This run uses the IHP SG13G2 PDK with a modified .lib file. The gates' delay, capacitance and power values were changed, so the results differ from those of the original IHP SG13G2. The other PDK files (.lef, .gds, wire RC) are unchanged.

File: config.mk
export PLATFORM = ihp-sg13g2
export DESIGN_NAME = mem_access_unit
export DESIGN_NICKNAME = d
export VERILOG_FILES = /design/src/rtl/mem_access_unit.sv
export SDC_FILE = /design/constraint.sdc
export NUM_CORES = 1
export LEC_CHECK = 0
export ABC_AREA = 1
export BUFFER_PORTS_ARGS = -buffer_cell sg13g2_buf_2
export CAP_MARGIN = 25
export CORE_MARGIN = 20
export CORE_UTILIZATION = 49
export DETAILED_ROUTE_END_ITERATION = 10
export LIB_FILES = /design/modified/sg13g2_stdcell_typ_1p20V_25C.lib
export PLACE_DENSITY_LB_ADDON = 0.2
export SLEW_MARGIN = 20
export SYNTH_ARGS = -nofsm -noshare
export SYNTH_HDL_FRONTEND = slang
export SYNTH_SLANG_ARGS = --single-unit
File: constraint.sdc
create_clock -name clk -period 1.6 [get_ports clk]
set_clock_uncertainty 0.15 [all_clocks]
set_input_delay 0.16 -clock clk [delete_from_list [all_inputs] [get_ports clk]]
set_output_delay 0.16 -clock clk [all_outputs]
set_load 0.05 [all_outputs]
File: src/rtl/mem_access_unit.sv
// Memory stage: turns execute-stage load/store requests into single-outstanding
// req/ack bus accesses, with byte-lane steering and load data formatting.
module mem_access_unit #(
  parameter int unsigned TIMEOUT = 16,
  parameter int unsigned CNT_W   = 5
) (
  input  logic        clk,
  input  logic        rst_n,
  input  logic        ex2mem_mem_en_i,
  input  logic        ex2mem_we_i,
  input  logic [2:0]  ex2mem_funct3_i,
  input  logic [31:0] ex2mem_addr_i,
  input  logic [31:0] ex2mem_data_i,
  input  logic [4:0]  ex2mem_rd_i,
  output logic        mem2bus_req_o,
  output logic        mem2bus_we_o,
  output logic [31:0] mem2bus_addr_o,
  output logic [3:0]  mem2bus_be_o,
  output logic [31:0] mem2bus_wdata_o,
  input  logic        bus2mem_ack_i,
  input  logic [31:0] bus2mem_rdata_i,
  output logic        mem2cu_stall_o,
  output logic        mem2cu_misalign_o,
  output logic        mem2cu_err_o,
  output logic        mem2regs_wb_en_o,
  output logic [4:0]  mem2regs_rd_addr_o,
  output logic [31:0] mem2regs_rd_data_o
);

  typedef enum logic [1:0] {S_IDLE = 2'd0, S_REQ = 2'd1, S_WB = 2'd2} state_t;

  state_t           r_state, w_next;
  logic [31:0]      r_addr, r_data, r_rd_data;
  logic             r_we;
  logic [2:0]       r_funct3;
  logic [4:0]       r_rd, r_rd_addr;
  logic [CNT_W-1:0] r_cnt;
  logic             r_misalign, r_err, r_wb_en;

  logic        w_open, w_legal, w_aligned, w_accept, w_misalign;
  logic        w_in_req, w_timeout, w_ld_ack;
  logic [7:0]  w_byte;
  logic [15:0] w_half;
  logic [31:0] w_ld_data;

  assign w_open    = (r_state == S_IDLE) || (r_state == S_WB);
  assign w_in_req  = (r_state == S_REQ);
  assign w_timeout = !bus2mem_ack_i && (r_cnt == CNT_W'(TIMEOUT - 1));
  assign w_ld_ack  = w_in_req && bus2mem_ack_i && !r_we;

  always_comb begin
    w_legal   = 1'b0;
    w_aligned = 1'b0;
    if (ex2mem_we_i)
      w_legal = !ex2mem_funct3_i[2] && (ex2mem_funct3_i[1:0] != 2'b11);
    else
      w_legal = (ex2mem_funct3_i[1:0] != 2'b11) && !(ex2mem_funct3_i[2] && ex2mem_funct3_i[1]);
    case (ex2mem_funct3_i[1:0])
      2'b00:   w_aligned = 1'b1;
      2'b01:   w_aligned = !ex2mem_addr_i[0];
      2'b10:   w_aligned = (ex2mem_addr_i[1:0] == 2'b00);
      default: w_aligned = 1'b0;
    endcase
  end

  // Misalignment is only reported for ops that would otherwise be legal.
  assign w_accept   = w_open && ex2mem_mem_en_i && w_legal && w_aligned;
  assign w_misalign = w_open && ex2mem_mem_en_i && w_legal && !w_aligned;

  always_comb begin
    w_byte = 8'h00;
    case (r_addr[1:0])
      2'b00: w_byte = bus2mem_rdata_i[7:0];
      2'b01: w_byte = bus2mem_rdata_i[15:8];
      2'b10: w_byte = bus2mem_rdata_i[23:16];
      2'b11: w_byte = bus2mem_rdata_i[31:24];
      default: w_byte = 8'h00;
    endcase
    w_half = r_addr[1] ? bus2mem_rdata_i[31:16] : bus2mem_rdata_i[15:0];
    case (r_funct3)
      3'b000:  w_ld_data = {{24{w_byte[7]}}, w_byte};
      3'b001:  w_ld_data = {{16{w_half[15]}}, w_half};
      3'b100:  w_ld_data = {24'h000000, w_byte};
      3'b101:  w_ld_data = {16'h0000, w_half};
      default: w_ld_data = bus2mem_rdata_i;
    endcase
  end

  always_ff @(posedge clk or negedge rst_n) begin
    if (!rst_n) r_state <= S_IDLE;
    else        r_state <= w_next;
  end

  always_comb begin
    w_next = r_state;
    case (r_state)
      S_IDLE, S_WB: w_next = w_accept ? S_REQ : S_IDLE;
      S_REQ: begin
        if (bus2mem_ack_i) w_next = r_we ? S_IDLE : S_WB;
        else if (w_timeout) w_next = S_IDLE;
      end
      default: w_next = S_IDLE;
    endcase
  end

  always_ff @(posedge clk or negedge rst_n) begin
    if (!rst_n) begin
      r_addr     <= '0;
      r_data     <= '0;
      r_we       <= 1'b0;
      r_funct3   <= '0;
      r_rd       <= '0;
      r_cnt      <= '0;
      r_misalign <= 1'b0;
      r_err      <= 1'b0;
      r_wb_en    <= 1'b0;
      r_rd_addr  <= '0;
      r_rd_data  <= '0;
    end else begin
      if (w_accept) begin
        r_addr   <= ex2mem_addr_i;
        r_data   <= ex2mem_data_i;
        r_we     <= ex2mem_we_i;
        r_funct3 <= ex2mem_funct3_i;
        r_rd     <= ex2mem_rd_i;
        r_cnt    <= '0;
      end else if (w_in_req && !bus2mem_ack_i) begin
        r_cnt <= r_cnt + CNT_W'(1);
      end
      r_misalign <= w_misalign;
      r_err      <= w_in_req && w_timeout;
      r_wb_en    <= w_ld_ack && (r_rd != 5'd0);
      if (w_ld_ack) begin
        r_rd_addr <= r_rd;
        r_rd_data <= w_ld_data;
      end
    end
  end

  // Bus fields are gated by REQ so they read zero outside an access.
  always_comb begin
    mem2bus_req_o   = 1'b0;
    mem2bus_we_o    = 1'b0;
    mem2bus_addr_o  = '0;
    mem2bus_be_o    = '0;
    mem2bus_wdata_o = '0;
    if (w_in_req) begin
      mem2bus_req_o  = 1'b1;
      mem2bus_we_o   = r_we;
      mem2bus_addr_o = {r_addr[31:2], 2'b00};
      case (r_funct3[1:0])
        2'b00: begin
          mem2bus_be_o    = 4'b0001 << r_addr[1:0];
          mem2bus_wdata_o = {4{r_data[7:0]}};
        end
        2'b01: begin
          mem2bus_be_o    = r_addr[1] ? 4'b1100 : 4'b0011;
          mem2bus_wdata_o = {2{r_data[15:0]}};
        end
        default: begin
          mem2bus_be_o    = 4'b1111;
          mem2bus_wdata_o = r_data;
        end
      endcase
    end
  end

  assign mem2cu_stall_o     = w_accept || (w_in_req && !bus2mem_ack_i);
  assign mem2cu_misalign_o  = r_misalign;
  assign mem2cu_err_o       = r_err;
  assign mem2regs_wb_en_o   = r_wb_en;
  assign mem2regs_rd_addr_o = r_rd_addr;
  assign mem2regs_rd_data_o = r_rd_data;

endmodule
File: ihp-sg13g2_excerpts/config.mk
# From ihp-sg13g2/config.mk (excerpt)
# The design's config.mk overrides what is set with ?=.
export DONT_USE_CELLS += \
sg13g2_lgcp_1 \
sg13g2_sighold \
sg13g2_slgcp_1 \
sg13g2_dfrbp_2
export CORE_MARGIN ?= 17.5
export PLACE_DENSITY ?= 0.65
export MIN_ROUTING_LAYER    ?= Metal2
export MAX_ROUTING_LAYER    ?= Metal5
File: ihp-sg13g2_excerpts/tech.lef
# From ihp-sg13g2/lef/sg13g2_tech.lef (excerpt)
LAYER Metal1
  TYPE ROUTING ;
  DIRECTION HORIZONTAL ;
  PITCH 0.42 ;
  WIDTH 0.16 ;
END Metal1
LAYER Metal2
  TYPE ROUTING ;
  DIRECTION VERTICAL ;
  PITCH 0.48 ;
  WIDTH 0.20 ;
END Metal2
LAYER Metal3
  TYPE ROUTING ;
  DIRECTION HORIZONTAL ;
  PITCH 0.42 ;
  WIDTH 0.20 ;
END Metal3
LAYER Metal4
  TYPE ROUTING ;
  DIRECTION VERTICAL ;
  PITCH 0.48 ;
  WIDTH 0.20 ;
END Metal4
LAYER Metal5
  TYPE ROUTING ;
  DIRECTION HORIZONTAL ;
  PITCH 0.42 ;
  WIDTH 0.20 ;
END Metal5
# From ihp-sg13g2/lef/sg13g2_stdcell.lef (excerpt)
SITE CoreSite
  CLASS CORE ;
  SIZE 0.48 BY 3.78 ;
END CoreSite
File: ihp-sg13g2_excerpts/setRC.tcl
# From ihp-sg13g2/setRC.tcl (excerpt)
# Resistance in kohm and capacitance in pF, per um of wire. Final timing uses extracted values instead.
set_layer_rc -layer Metal2 -resistance 2.53519E-03 -capacitance 1.69121E-04
set_layer_rc -layer Metal3 -resistance 1.54329E-03 -capacitance 1.82832E-04
set_layer_rc -layer Metal4 -resistance 6.31424E-04 -capacitance 1.66454E-04
set_layer_rc -layer Metal5 -resistance 6.84051E-04 -capacitance 8.57431E-05
set_wire_rc -signal -resistance 2.07259E-03 -capacitance 1.73072E-04
set_wire_rc -clock -resistance 2.48603E-03 -capacitance 1.44812E-04
File: ihp-sg13g2_excerpts/modified/cells.lib
/* modified .lib (not the original values) */
/* Excerpt of the modified library that the flow read. Cells: for some kinds of gate, the type with
   the most instances after synthesis of run 1. It also covers part of the worst setup path after
   layout of run 1. Some of that path's arcs have their delay table, with only the index points near
   the path's slews and loads. Of an arc's conditions, only those that set its delay on the path are
   kept. The other tables are samples, cut to their first index points. Other cells, attributes and
   tables are omitted. */
/* /design/modified/sg13g2_stdcell_typ_1p20V_25C.lib (modified) */
library (sg13g2_stdcell_typ_1p20V_25C) {
  delay_model : table_lookup;
  capacitive_load_unit (1,pf);
  leakage_power_unit : "1pW";
  time_unit : "1ns";
  voltage_unit : "1V";
  input_threshold_pct_fall : 50;
  input_threshold_pct_rise : 50;
  nom_voltage : 1.2;
  output_threshold_pct_fall : 50;
  output_threshold_pct_rise : 50;
  slew_lower_threshold_pct_fall : 20;
  slew_lower_threshold_pct_rise : 20;
  slew_upper_threshold_pct_fall : 80;
  slew_upper_threshold_pct_rise : 80;
  power_lut_template (POWER_7x7ds1) {
    variable_1 : input_transition_time;
    variable_2 : total_output_net_capacitance;
  }
  lu_table_template (TIMING_DELAY_7x7ds1) {
    variable_1 : input_net_transition;
    variable_2 : total_output_net_capacitance;
  }
  power_lut_template (passive_POWER_7x1ds1) {
    variable_1 : input_transition_time;
  }
  cell (sg13g2_a21oi_1) {
    area : 9.072;
    cell_leakage_power : 196.9;
    pin (Y) {
      direction : "output";
      function : "!((A1*A2)+B1)";
    }
    pin (A1) {
      direction : "input";
      capacitance : 0.00325503;
    }
    pin (A2) {
      direction : "input";
      capacitance : 0.00329345;
    }
    pin (B1) {
      direction : "input";
      capacitance : 0.00310855;
    }
  }
  cell (sg13g2_a221oi_1) {
    area : 14.5152;
    pin (Y) {
      direction : "output";
      function : "!((A1*A2)+(B1*B2)+C1)";
      timing () {
        related_pin : "A1";
        timing_sense : negative_unate;
        timing_type : combinational;
        when : "(A2 * B1 * !B2 * !C1)";
        cell_rise (TIMING_DELAY_7x7ds1) {
          index_1 ("0.0186, 0.0966");
          index_2 ("0.001, 0.0234");
          values ( \
            "0.153778, 0.442584", \
            "0.194597, 0.486432" \
          );
        }
      }
    }
    pin (A1) {
      direction : "input";
      capacitance : 0.00320387;
    }
    pin (A2) {
      direction : "input";
      capacitance : 0.00324267;
    }
    pin (B1) {
      direction : "input";
      capacitance : 0.00315849;
    }
    pin (B2) {
      direction : "input";
      capacitance : 0.00326224;
    }
    pin (C1) {
      direction : "input";
      capacitance : 0.00308437;
    }
  }
  cell (sg13g2_buf_1) {
    area : 7.2576;
    pin (X) {
      direction : "output";
      function : "A";
      timing () {
        related_pin : "A";
        timing_sense : positive_unate;
        timing_type : combinational;
        cell_fall (TIMING_DELAY_7x7ds1) {
          index_1 ("0.0186, 0.0966");
          index_2 ("0.001, 0.0234, 0.039");
          values ( \
            "0.0663999, 0.135943, 0.179895", \
            "0.107706, 0.179091, 0.223127" \
          );
        }
      }
    }
    pin (A) {
      direction : "input";
      capacitance : 0.00224076;
    }
  }
  cell (sg13g2_buf_2) {
    area : 9.072;
    cell_leakage_power : 236.008;
    pin (X) {
      direction : "output";
      function : "A";
    }
    pin (A) {
      direction : "input";
      capacitance : 0.00259307;
    }
  }
  cell (sg13g2_buf_8) {
    area : 23.5872;
    pin (X) {
      direction : "output";
      function : "A";
      timing () {
        related_pin : "A";
        timing_sense : positive_unate;
        timing_type : combinational;
        cell_fall (TIMING_DELAY_7x7ds1) {
          index_1 ("0.0186, 0.0966, 0.174");
          index_2 ("0.001, 0.1872");
          values ( \
            "0.0794314, 0.162016", \
            "0.126249, 0.210358", \
            "0.157421, 0.244256" \
          );
        }
      }
    }
    pin (A) {
      direction : "input";
      capacitance : 0.00848012;
    }
  }
  cell (sg13g2_dfrbpq_1) {
    area : 48.9888;
    cell_leakage_power : 740.248;
    pin (Q) {
      direction : "output";
      function : "IQ";
    }
    pin (CLK) {
      direction : "input";
      capacitance : 0.00254811;
      internal_power () {
        rise_power (passive_POWER_7x1ds1) {
          index_1 ("0.0186, 0.0966");
          values ( \
            "0.0082851, 0.00799537" \
          );
        }
      }
    }
    pin (D) {
      direction : "input";
      capacitance : 0.00130605;
    }
    pin (RESET_B) {
      direction : "input";
      capacitance : 0.00467973;
    }
    ff (IQ,IQN) {
      clear : "RESET_B'";
      clocked_on : "CLK";
      next_state : "D";
    }
  }
  cell (sg13g2_dfrbpq_2) {
    area : 50.8032;
    pin (Q) {
      direction : "output";
      function : "IQ";
      timing () {
        related_pin : "CLK";
        timing_sense : non_unate;
        timing_type : rising_edge;
        cell_fall (TIMING_DELAY_7x7ds1) {
          index_1 ("0.0186, 0.0966, 0.174");
          index_2 ("0.001, 0.0468");
          values ( \
            "0.178472, 0.245211", \
            "0.218679, 0.285341", \
            "0.245766, 0.312423" \
          );
        }
      }
    }
    pin (CLK) {
      direction : "input";
      capacitance : 0.00255674;
    }
    pin (D) {
      direction : "input";
      capacitance : 0.00130942;
    }
    pin (RESET_B) {
      direction : "input";
      capacitance : 0.00472026;
    }
    ff (IQ,IQN) {
      clear : "RESET_B'";
      clocked_on : "CLK";
      next_state : "D";
    }
  }
  cell (sg13g2_inv_1) {
    area : 5.4432;
    cell_leakage_power : 130.417;
    pin (Y) {
      direction : "output";
      function : "!(A)";
      timing () {
        related_pin : "A";
        timing_sense : negative_unate;
        timing_type : combinational;
        cell_rise (TIMING_DELAY_7x7ds1) {
          index_1 ("0.0186, 0.0966, 0.174");
          index_2 ("0.001, 0.0234, 0.039");
          values ( \
            "0.0211816, 0.0874438, 0.131981", \
            "0.0410284, 0.1312, 0.177512", \
            "0.0509431, 0.165861, 0.217574" \
          );
        }
      }
      internal_power () {
        related_pin : "A";
        rise_power (POWER_7x7ds1) {
          index_1 ("0.0186, 0.0966, 0.174");
          index_2 ("0.001, 0.0234");
          values ( \
            "0.00174613, 0.00224541", \
            "0.00174561, 0.00196748", \
            "0.00195661, 0.00190342" \
          );
        }
      }
    }
    pin (A) {
      direction : "input";
      capacitance : 0.00217926;
    }
  }
  cell (sg13g2_mux2_1) {
    area : 18.144;
    cell_leakage_power : 593.677;
    pin (X) {
      direction : "output";
      function : "(!S*A0)+(S*A1)";
      timing () {
        related_pin : "A0";
        timing_sense : positive_unate;
        timing_type : combinational;
        cell_rise (TIMING_DELAY_7x7ds1) {
          index_1 ("0.0186, 0.0966");
          index_2 ("0.001, 0.0234, 0.039");
          values ( \
            "0.101869, 0.192928, 0.250164", \
            "0.147661, 0.239148, 0.296509" \
          );
        }
      }
    }
    pin (A0) {
      direction : "input";
      capacitance : 0.00211322;
    }
    pin (A1) {
      direction : "input";
      capacitance : 0.0021923;
    }
    pin (S) {
      direction : "input";
      capacitance : 0.00383824;
    }
  }
  cell (sg13g2_nand2_2) {
    area : 10.8864;
    cell_leakage_power : 332.432;
    pin (Y) {
      direction : "output";
      function : "!(A*B)";
      timing () {
        related_pin : "A";
        timing_sense : negative_unate;
        timing_type : combinational;
        cell_rise (TIMING_DELAY_7x7ds1) {
          index_1 ("0.0186, 0.0966");
          index_2 ("0.001, 0.0468, 0.078");
          values ( \
            "0.029645, 0.125705, 0.188596", \
            "0.0565093, 0.18756, 0.252634" \
          );
        }
      }
    }
    pin (A) {
      direction : "input";
      capacitance : 0.00402597;
    }
    pin (B) {
      direction : "input";
      capacitance : 0.00411345;
    }
  }
  cell (sg13g2_nor2_1) {
    area : 7.2576;
    cell_leakage_power : 96.1913;
    pin (Y) {
      direction : "output";
      function : "!(A+B)";
      timing () {
        related_pin : "B";
        timing_sense : negative_unate;
        timing_type : combinational;
        cell_fall (TIMING_DELAY_7x7ds1) {
          index_1 ("0.174, 0.3294, 0.6408, 1.263");
          index_2 ("0.001, 0.0234");
          values ( \
            "0.0463621, 0.131033", \
            "0.0585388, 0.174725", \
            "0.0742251, 0.238667", \
            "0.092667, 0.326745" \
          );
        }
      }
      internal_power () {
        related_pin : "B";
        rise_power (POWER_7x7ds1) {
          index_1 ("0.0186, 0.0966, 0.174");
          index_2 ("0.001, 0.0234");
          values ( \
            "0.00259791, 0.00308382", \
            "0.00250089, 0.00278923", \
            "0.0026801, 0.00276351" \
          );
        }
      }
    }
    pin (A) {
      direction : "input";
      capacitance : 0.00316231;
    }
    pin (B) {
      direction : "input";
      capacitance : 0.00303582;
    }
  }
  cell (sg13g2_o21ai_1) {
    area : 9.072;
    cell_leakage_power : 312.801;
    pin (Y) {
      direction : "output";
      function : "!((A1+A2)*B1)";
      timing () {
        related_pin : "A1";
        timing_sense : negative_unate;
        timing_type : combinational;
        cell_rise (TIMING_DELAY_7x7ds1) {
          index_1 ("0.0186, 0.0966, 0.174");
          index_2 ("0.001, 0.0234, 0.039");
          values ( \
            "0.101599, 0.339913, 0.503096", \
            "0.144929, 0.389169, 0.552781", \
            "0.173104, 0.431323, 0.595534" \
          );
        }
      }
    }
    pin (A1) {
      direction : "input";
      capacitance : 0.00262981;
    }
    pin (A2) {
      direction : "input";
      capacitance : 0.00260567;
    }
    pin (B1) {
      direction : "input";
      capacitance : 0.00250351;
    }
  }
  cell (sg13g2_or2_1) {
    area : 9.072;
    cell_leakage_power : 167.747;
    pin (X) {
      direction : "output";
      function : "(A+B)";
      timing () {
        related_pin : "A";
        timing_sense : positive_unate;
        timing_type : combinational;
        cell_rise (TIMING_DELAY_7x7ds1) {
          index_1 ("0.0186, 0.0966, 0.174");
          index_2 ("0.001, 0.0234");
          values ( \
            "0.0569304, 0.123564", \
            "0.0944657, 0.161628", \
            "0.118672, 0.186713" \
          );
        }
      }
    }
    pin (A) {
      direction : "input";
      capacitance : 0.00192563;
    }
    pin (B) {
      direction : "input";
      capacitance : 0.00179175;
    }
  }
  cell (sg13g2_tielo) {
    area : 7.2576;
    cell_leakage_power : 133.629;
    pin (L_LO) {
      direction : "output";
      function : "0";
    }
  }
}
Results with the modified .lib:
### The excerpt's cells in the synthesized netlist of run 1

Cells by type
* nor2_1: number 369, area of all instances 2678.1 um^2
* dfrbpq_1: number 120, area of all instances 5878.7 um^2
* inv_1: number 98, area of all instances 533.4 um^2
* a21oi_1: number 36, area of all instances 326.6 um^2
* buf_2: number 25, area of all instances 226.8 um^2
* buf_1: number 11, area of all instances 79.8 um^2
* a221oi_1: number 10, area of all instances 145.2 um^2
* buf_8: number 8, area of all instances 188.7 um^2
* mux2_1: number 4, area of all instances 72.6 um^2
* nand2_2: number 3, area of all instances 32.7 um^2
* o21ai_1: number 1, area of all instances 9.1 um^2
* or2_1: number 1, area of all instances 9.1 um^2
* tielo: number 1, area of all instances 7.3 um^2
* types not in the excerpt (12): number 165, area of all instances 1740.0 um^2
* total: number 852, area of all instances 11927.9 um^2

### Cell delays on the worst setup path of the routed design of run 1

Extracted parasitics: loads include the wires, and delays are computed at the effective capacitance, not at the whole load.

* path kind: register to output
* clock arrival at the launching flip-flop: 0.4866 ns

Arcs
* dfrbpq_2: timing arc CLK to Q, edges rise to fall, input wire delay 0.0000 ns, input slew 0.0369 ns, fanout 5, load 0.0381 pF, cell delay 0.2414 ns
* buf_8: timing arc A to X, edges fall to fall, input wire delay 0.0005 ns, input slew 0.0759 ns, fanout 3, load 0.0453 pF, cell delay 0.1332 ns
* buf_1: timing arc A to X, edges fall to fall, input wire delay 0.0011 ns, input slew 0.0415 ns, fanout 2, load 0.0154 pF, cell delay 0.1233 ns
* a221oi_1: timing arc A1 to Y, edges fall to rise, input wire delay 0.0003 ns, input slew 0.0707 ns, fanout 1, load 0.0154 pF, cell delay 0.3682 ns
* nor2_1: timing arc B to Y, edges rise to fall, input wire delay 0.0004 ns, input slew 0.3616 ns, fanout 1, load 0.0120 pF, cell delay 0.1198 ns
* buf_8: timing arc A to X, edges fall to fall, input wire delay 0.0002 ns, input slew 0.0904 ns, fanout 1, load 0.0568 pF, cell delay 0.1470 ns

* arrival: 1.6233 ns
* required time: 1.2900 ns
* path slack: -0.3333 ns

Results with the modified .lib:
==> results of run 1 <==
==> power by group <==
part | internal (mW) | switching, mW
combinational | 2.16 | 2.82
sequential | 4.01 | 0.464
clock | 2.91 | 1.28
total | 9.07 | 4.56
==> placed cells by master, fill, tap and decap left out, types with 2 or more instances in the layout <==
master / instances
nor3_2: 14
a21oi_2: 21
nand2_2: 3
inv_4: 3
nor2b_1: 21
buf_4: 8
nor4_1: 3
buf_8: 128
dfrbpq_2: 5
dfrbpq_1: 115
nor2b_2: 52
inv_2: 11
nor2_1: 321
buf_2: 179
dlygate4sd3_1: 108
nor3_1: 43
buf_16: 33
a21oi_1: 17
nand2_1: 3
inv_1: 86
tielo: 2
a221oi_1: 10
nor2_2: 64
buf_1: 59
mux2_1: 4
==> layout make-up <==
type                       instances  area share (%)
sequential                       120            29.1
inverter                         101            2.96
tie                                2          0.0717
multi-input combinational        579            26.1
timing repair buffer             459            34.0
clock buffer                      57            7.79
==> cells by family (layout without fill, tap and decap cells) <==
| kind of cell | Yosys count | count (layout) | share of synthesized area, % |
|---|---|---|---|
| flip-flops | 120 | 120 | 49.3 |
| AO/OA/AOI/OAI | 49 | 49 | 4.27 |
| other | 1 | 2 | 0.0608 |
| multiplexers | 4 | 4 | 0.608 |
| AND/OR/NAND/NOR | 526 | 526 | 36.1 |
| buffers and inverters | 152 | 617 | 9.69 |
==> critical path, cell delays in order (launching register included) <==
cell and delay, ns:
dfrbpq_2 0.24, buf_8 0.13, buf_1 0.12, a221oi_1 0.37
nor2_1 0.12, buf_8 0.15
==> worst max-delay path by stage <==
| stage | from | end | slack (ns) | cells after the start |
|---|---|---|---|---|
| after detailed placement | ex2mem_funct3_i[1] | r_addr[24] | -0.02 | 11 |
| final | r_funct3[1] | mem2bus_wdata_o[31] | -0.33 | 5 |
| after CTS | r_funct3[1] | mem2bus_wdata_o[29] | -0.16 | 5 |
| after global placement | ex2mem_funct3_i[1] | r_rd[4] | 0.11 | 11 |
| after floorplan | r_state[0] | mem2bus_be_o[2] | 0.01 | 5 |
| after global routing | r_funct3[1] | mem2bus_wdata_o[31] | -0.43 | 5 |
==> cell usage after synthesis (all sizes together) <==
library cell	n	area share, %
nor2	385	24
dfrbpq	120	49
inv	101	4.7
nor2b	73	6.2
nor3	57	5.1
buf	51	5.0
a21oi	38	3.0
a221oi	10	1.2
nand2	6	0.46
mux2	4	0.61
nor4	3	0.27
nand3	1	0.076
o21ai	1	0.076
or2	1	0.076
tielo	1	0.061
==> flip-flops by register name, indices dropped and copies added (netlist names), 2 cells and up <==
register / flops
r_addr: 32
mem2regs_rd_addr_o: 5
r_rd: 5
r_funct3: 3
mem2regs_rd_data_o: 32
r_state: 2
r_data: 32
r_cnt: 5
==> routing by layer <==
metal / wire length (µm) / track usage (%) / vias up
Metal1: - / - / 3633
Metal2: 23100 / 36.4 / 3853
Metal3: 17500 / 19.6 / 601
Metal4: 4870 / 1.55 / 14
Metal5: 126 / 0 / -
==> what timing repair did <==
| item | in CTS | in global routing |
|---|---|---|
| hold buffers | 109 | 3 |
| setup buffers | 23 | 18 |
| gates resized for setup | 259 | 101 |
| pin swaps | 21 | 40 |
| setup endpoints to repair | 68 | 162 |
| gates cloned | 0 | 0 |
| endpoints found under the hold margin | 119 | 3 |
==> impl_metrics.env, run 1 <==
export IMPL_tap_cells=0
export IMPL_first_iter_violations=766
export IMPL_rsz0062_at_grt="yes"
export IMPL_grt_max_degree=17
export IMPL_num_vias=8101
export IMPL_fill_cells=684
export IMPL_gp_congestion=0.593
export IMPL_run_status="finished, violations left"
export IMPL_final_hold_viol_count=0
export IMPL_fmax_mhz=517
export IMPL_syn_area_per_cell_um2=14.0
export IMPL_grt_pass1_wl_mm=59.4
export IMPL_io_buffer_count=217
export IMPL_p_leak_nw=757
export IMPL_slew_violations=0
export IMPL_synth_seq_area_share_pct=49.3
export IMPL_drtAntennaViolNets=0
export IMPL_die_x_um=196
export IMPL_worstHoldPathCells=2
export IMPL_grt_pass1_vias=7629
export IMPL_ir_worst_vdd_mv=18.3
export IMPL_setup_ws_ns=-0.333
export IMPL_holdWs_ns=0.156
export IMPL_instances_no_fill=1318
export IMPL_drive_gt1_share_pct=39.6
export IMPL_start_util_pct=50.7
export IMPL_drv_fanout=1
export IMPL_r2r_slack_ns=-0.09
export IMPL_r2r_start="r_state[0]"
export IMPL_clockRootBuffer="buf_8"
export IMPL_cp_arrival_ns=1.62
export IMPL_wl_per_cell_um=34.6
export IMPL_diodes=0
export IMPL_cts_clk_slew_worst_paths_ns=0.04
export IMPL_placed_area_mm2=0.0142
export IMPL_tightestPinTransition_ns=0.362
export IMPL_synth_cell_types=25
export IMPL_syn2layout_area_growth_pct=69.8
export IMPL_synth_cell_area_mm2=0.0119
export IMPL_yosysWarnings=1
export IMPL_violations="max-fanout violations, negative setup slack"
export IMPL_vias_per_cell=6.15
export IMPL_worstSetupPathType="reg -> out"
export IMPL_fin_tns_setup_ns=-9.36
export IMPL_antenna_found_initial=0
export IMPL_relSlewSlack_pct=85.6
export IMPL_drc=0
export IMPL_finalCritPeriodShare_pct=121
export IMPL_rows=40
export IMPL_cts_buffers=49
export IMPL_synth_cells=852
export IMPL_power_density_mw_per_mm2=674
export IMPL_setup_viol=102
export IMPL_dieHeight_um=196
export IMPL_total_power_mw=13.6
export IMPL_critPathMaxFanout=5
export IMPL_core_mm2=0.0235
export IMPL_firstDrtPassIters=5
export IMPL_final_util_pct=86.1
export IMPL_track_usage_pct=13.8
export IMPL_holdCritStartpoint="r_addr[25]"
export IMPL_hold_end="r_addr[25]"
export IMPL_dp_hpwl_mm=22.7
export IMPL_multiInputGateArea_mm2=0.00529
export IMPL_grt_overflow=0
export IMPL_clock_latency_ns=0.49
export IMPL_ff2ff_path_depth=9
export IMPL_regArea_mm2=0.00589
export IMPL_clockBufferDepth=3
export IMPL_post_place_ws_ns=-0.0153
export IMPL_synth_ff_latch_count=120
export IMPL_r2r_end="r_addr[28]"
export IMPL_dp_cells=1114
export IMPL_fin_nets=1421
export IMPL_wl_mm=45.6
export IMPL_cts_htree_levels=5
export IMPL_timing_max_cap_violations=0
export IMPL_clock_sinks=120
export IMPL_crit_path_start_kind="flip-flop"
export IMPL_dieArea_mm2=0.0384
export IMPL_required_ns=1.29
export IMPL_cts_tree="built"
export IMPL_fin_area_mm2=0.0203
export IMPL_hp_class="reg -> reg"
export IMPL_finalCriticalPeriod_ns=1.93
export IMPL_io_pins=220
export IMPL_cp_end_kind="primary output"
No activity file was read; power rests on OpenSTA's default activity.
==> inputs of run 2 (changes only) <==
Settings changed: BUFFER_PORTS_ARGS -buffer_cell sg13g2_buf_2 to -buffer_cell sg13g2_buf_1.
Results with the modified .lib:
==> impl_metrics.env, run 2 (same netlist as run 1, synthesis figures left out) <==
export IMPL_final_hold_viol_count=0
export IMPL_crit_path_frequent_cell="buf_8"
export IMPL_critPathMaxFanout=5
export IMPL_clock_latency_ns=0.48
export IMPL_drtAntennaViolNets=0
export IMPL_fmax_mhz=514
export IMPL_relSlewSlack_pct=81.3
export IMPL_syn2layout_area_growth_pct=69.6
export IMPL_track_usage_pct=13.3
export IMPL_setup_viol=83
export IMPL_crit_slowest_cell="a221oi_1"
export IMPL_tightestPinTransition_ns=0.470
export IMPL_first_iter_violations=817
export IMPL_antenna_found_initial=0
export IMPL_grt_pass1_vias=7597
export IMPL_firstDrtPassIters=5
export IMPL_worstSetupPathType="reg -> out"
export IMPL_run_status="finished, violations left"
export IMPL_dieHeight_um=196
export IMPL_core_mm2=0.0235
export IMPL_clockRootBuffer="buf_8"
export IMPL_final_cell_mix="nor2_1 (321), buf_1 (205), buf_8 (136)"
export IMPL_p_leak_nw=772
export IMPL_crit_buf_inv=4
export IMPL_io_pins=220
export IMPL_drive_gt1_share_pct=29.4
export IMPL_cp_arrival_ns=1.63
export IMPL_r2r_start="r_state[0]"
export IMPL_tap_cells=0
export IMPL_grt_pass1_wl_mm=58.2
export IMPL_total_power_mw=13.5
export IMPL_cp_cell_sequence="buf_8 -> buf_2 -> buf_8 -> a221oi_1 -> nor2_1 -> buf_8"
export IMPL_cp_top_family="buffers and inverters"
export IMPL_critical_path_max_stage_delay_ns=0.30
export IMPL_clock_sinks=120
export IMPL_rsz0062_at_grt="yes"
export IMPL_cp_end_kind="primary output"
export IMPL_violations="max-fanout violations, negative setup slack"
export IMPL_final_common_cell="nor2_1"
export IMPL_holdWs_ns=0.0744
export IMPL_r2r_end="r_cnt[4]"
export IMPL_crit_path_start_kind="flip-flop"
export IMPL_drv_fanout=1
export IMPL_grt_max_degree=17
export IMPL_fill_cells=644
export IMPL_finalCritPeriodShare_pct=122
export IMPL_setup_ws_ns=-0.344
export IMPL_wl_per_cell_um=34.5
export IMPL_ir_worst_vdd_mv=7.92
export IMPL_clockBufferDepth=3
export IMPL_start_util_pct=50.7
export IMPL_num_vias=8139
export IMPL_rows=40
export IMPL_r2r_slack_ns=-0.05
export IMPL_gp_congestion=0.597
export IMPL_cts_htree_levels=5
export IMPL_power_density_mw_per_mm2=670
export IMPL_diodes=0
export IMPL_vias_per_cell=6.14
export IMPL_dp_hpwl_mm=23.2
export IMPL_drc=0
export IMPL_finalCriticalPeriod_ns=1.94
export IMPL_wl_mm=45.7
export IMPL_dieArea_mm2=0.0384
export IMPL_hp_class="in -> async"
export IMPL_slew_violations=0
export IMPL_post_place_ws_ns=0.0595
export IMPL_io_buffer_count=217
export IMPL_die_x_um=196
export IMPL_required_ns=1.29
export IMPL_cts_buffers=49
export IMPL_grt_overflow=0
export IMPL_cts_clk_slew_worst_paths_ns=0.04
export IMPL_fin_nets=1429
export IMPL_ff2ff_path_depth=14
export IMPL_cts_tree="built"
export IMPL_timing_max_cap_violations=0
run 2: cell types whose count changed in the layout (fill, tap and decap cells not counted), sizes merged:
cell	change
buf	+10
dlygate4sd2	-1
dlygate4sd3	-1
run 2: area by class of cell:
type                       instances  area (µm²)  share of cell area, %
multi-input combinational        579        5320                   26.3
tie                                2        14.5                 0.0718
clock buffer                      57        1580                   7.80
inverter                         101         608                   3.01
timing repair buffer             467        6820                   33.7
sequential                       120        5890                   29.1
run 2: report_power, final:
group | internal (mW) | switching [mW]
sequential | 4.01 | 0.486
clock | 2.91 | 1.27
combinational | 2.06 | 2.80
total | 8.98 | 4.56
run 2: layer usage:
metal / up-vias / global-route usage (%) / wire length, µm
Metal1: 3636 / - / -
Metal2: 3889 / 34.7 / 22800
Metal3: 598 / 19.4 / 18000
Metal4: 16 / 1.10 / 4900
Metal5: - / 0 / 67
run 2: repair_timing:
item / CTS / global route
setup endpoints to repair: 68 / 183
hold buffers: 107 / 2
setup buffers: 22 / 23
gates resized for setup: 196 / 127
endpoints found under the hold margin: 109 / 3
pin swaps: 31 / 17
run 2: per-stage QoR:
step	TNS, ns	util, %	cells	area [µm²]
after floorplan	0	-	853	12000
after global placement	0	62.3	1122	14600
after detailed placement	0	62.3	1122	14600
after CTS	-6.40	82.1	1308	19300
after global routing	-16.96	86.0	1326	20200
final	-10.59	86.0	1326	20200
run 2: how the worst max path moves through the flow:
stage	startpoint	end	depth (start not counted)
finish	r_funct3[1]	mem2bus_wdata_o[30]	6
global route	r_funct3[1]	mem2bus_wdata_o[30]	6
CTS	r_addr[0]	mem2bus_be_o[3]	3
detailed placement	r_funct3[1]	mem2regs_rd_data_o[26]	7
global placement	ex2mem_funct3_i[0]	r_addr[1]	11
floorplan	r_state[0]	mem2bus_be_o[2]	5
==> inputs of run 3 (changes only) <==
Settings changed: PLACE_DENSITY set to 0.8, PLACE_DENSITY_LB_ADDON 0.2 to not set.
Results with the modified .lib:
==> impl_metrics.env, run 3 (same netlist as run 1, synthesis figures left out) <==
export IMPL_fin_tns_setup_ns=-25.88
export IMPL_placed_area_mm2=0.0147
export IMPL_crit_slowest_cell="o21ai_1"
export IMPL_gp_congestion=0.619
export IMPL_firstDrtPassIters=4
export IMPL_crit_path_start_kind="flip-flop"
export IMPL_final_common_cell="nor2_1"
export IMPL_slew_violations=0
export IMPL_cts_tree="built"
export IMPL_wl_mm=52.2
export IMPL_worstSetupPathType="reg -> out"
export IMPL_clock_latency_ns=0.49
export IMPL_drt_metal2_wl_mm=23.5
export IMPL_diodes=0
export IMPL_grt_pass1_vias=8081
export IMPL_clockRootBuffer="buf_8"
export IMPL_fmax_mhz=506
export IMPL_fill_cells=574
export IMPL_crit_path_frequent_cell="buf_8"
export IMPL_dp_cells=1129
export IMPL_tap_cells=0
export IMPL_highest_layer="Metal5"
export IMPL_dieHeight_um=196
export IMPL_clock_sinks=120
export IMPL_multiInputGateArea_mm2=0.00539
export IMPL_finalCriticalPeriod_ns=1.98
export IMPL_holdWs_ns=0.148
export IMPL_tightestPinTransition_ns=0.474
export IMPL_core_mm2=0.0235
export IMPL_final_hold_viol_count=0
export IMPL_rows=40
export IMPL_io_pins=220
export IMPL_regArea_mm2=0.00589
export IMPL_setup_ws_ns=-0.377
export IMPL_drive_gt1_share_pct=32.3
export IMPL_final_cell_mix="nor2_1 (310), buf_1 (210), buf_8 (128)"
export IMPL_setup_viol=181
export IMPL_finalCritPeriodShare_pct=124
export IMPL_dr_wl_metal4_mm=8.10
export IMPL_antenna_found_initial=0
export IMPL_relSlewSlack_pct=81.1
export IMPL_run_status="finished, violations left"
export IMPL_wl_per_cell_um=39.0
export IMPL_final_util_pct=87.7
export IMPL_cts_clk_slew_worst_paths_ns=0.03
export IMPL_instances_no_fill=1341
export IMPL_clockBufferDepth=3
export IMPL_drv_fanout=1
export IMPL_cp_end_kind="primary output"
export IMPL_vias_per_cell=6.58
export IMPL_cts_buffers=49
export IMPL_dieArea_mm2=0.0384
export IMPL_rsz0062_at_grt="yes"
export IMPL_start_util_pct=50.7
export IMPL_fin_nets=1444
export IMPL_io_buffer_count=217
export IMPL_cp_cell_sequence="buf_1 -> buf_8 -> inv_8 -> o21ai_1 -> a21oi_2 -> buf_8"
export IMPL_dp_hpwl_mm=23.5
export IMPL_syn2layout_area_growth_pct=72.9
export IMPL_timing_max_cap_violations=0
export IMPL_grt_pass1_wl_mm=64.0
export IMPL_critPathMaxFanout=7
export IMPL_wl_metal3_mm=20.5
export IMPL_ir_worst_vdd_mv=10.4
export IMPL_drc=0
export IMPL_cts_htree_levels=5
export IMPL_p_leak_nw=755
export IMPL_grt_max_degree=17
export IMPL_num_vias=8828
export IMPL_hp_class="reg -> reg"
export IMPL_critical_path_max_stage_delay_ns=0.26
export IMPL_power_density_mw_per_mm2=674
export IMPL_required_ns=1.29
export IMPL_first_iter_violations=1040
export IMPL_fin_area_mm2=0.0206
export IMPL_cp_arrival_ns=1.67
export IMPL_grt_overflow=0
export IMPL_violations="max-fanout violations, negative setup slack"
export IMPL_track_usage_pct=14.8
export IMPL_die_x_um=196
export IMPL_drtAntennaViolNets=0
## run 3: changes by cell type in the layout (fill, tap and decap cells not counted), sizes merged
| cell | before | now |
|---|---|---|
| buf | 417 | 431 |
| dlygate4sd3 | 107 | 108 |
## run 3: routing by layer
layer	up-vias	global-route usage [%]
Metal5	-	0.0180
Metal1	3665	-
Metal4	24	1.42
Metal2	4189	38.5
Metal3	950	21.5
## run 3: worst max-delay path: cells and delay by family (launching register included)
family	cells	cell delay [ns]
buffers and inverters	4	0.51
flip-flops	1	0.25
AO/OA/AOI/OAI	2	0.42
## run 3: per-stage QoR
step           total power, mW  setup WS [ns]
6_report                  13.9         -0.377
5_1_grt                   14.3         -0.423
4_1_cts                   12.7         -0.161
3_5_place_dp              8.02        -0.0187
3_3_place_gp              7.92         0.0870
2_1_floorplan             6.94         0.0130
## run 3: worst paths after layout
| kind | slack (ns) | end | cells past startpoint | startpoint |
|---|---|---|---|---|
| worst max register to register | -0.26 | mem2regs_rd_data_o[20] | 13 | r_state[0] |
| worst max-delay path | -0.38 | mem2bus_wdata_o[23] | 6 | r_funct3[1] |
| worst min register to register | 0.15 | mem2regs_rd_data_o[10] | 2 | mem2regs_rd_data_o[10] |
| max in group asynchronous | 0.67 | r_addr[20] | 3 | rst_n |
| min in group asynchronous | 0.23 | r_state[1] | 2 | rst_n |
| worst min-delay path | 0.15 | mem2regs_rd_data_o[10] | 2 | mem2regs_rd_data_o[10] |
## run 3: repair_timing
action	in CTS	in global routing
endpoints found under the hold margin	113	7
resized for setup	209	182
pin swaps	22	50
setup endpoints to repair	68	186
setup buffers	29	27
hold buffers	107	7
## run 3: cell type report
type                       count  share of cell area [%]
sequential                   120                    28.6
inverter                     101                    3.31
tie                            2                  0.0704
timing repair buffer         482                    34.3
multi-input combinational    579                    26.2
clock buffer                  57                    7.65
## run 3: power by group
part	total (mW)	switching (mW)	internal, mW
Sequential	4.55	0.545	4.01
Combinational	5.11	3.01	2.11
Clock	4.23	1.31	2.91
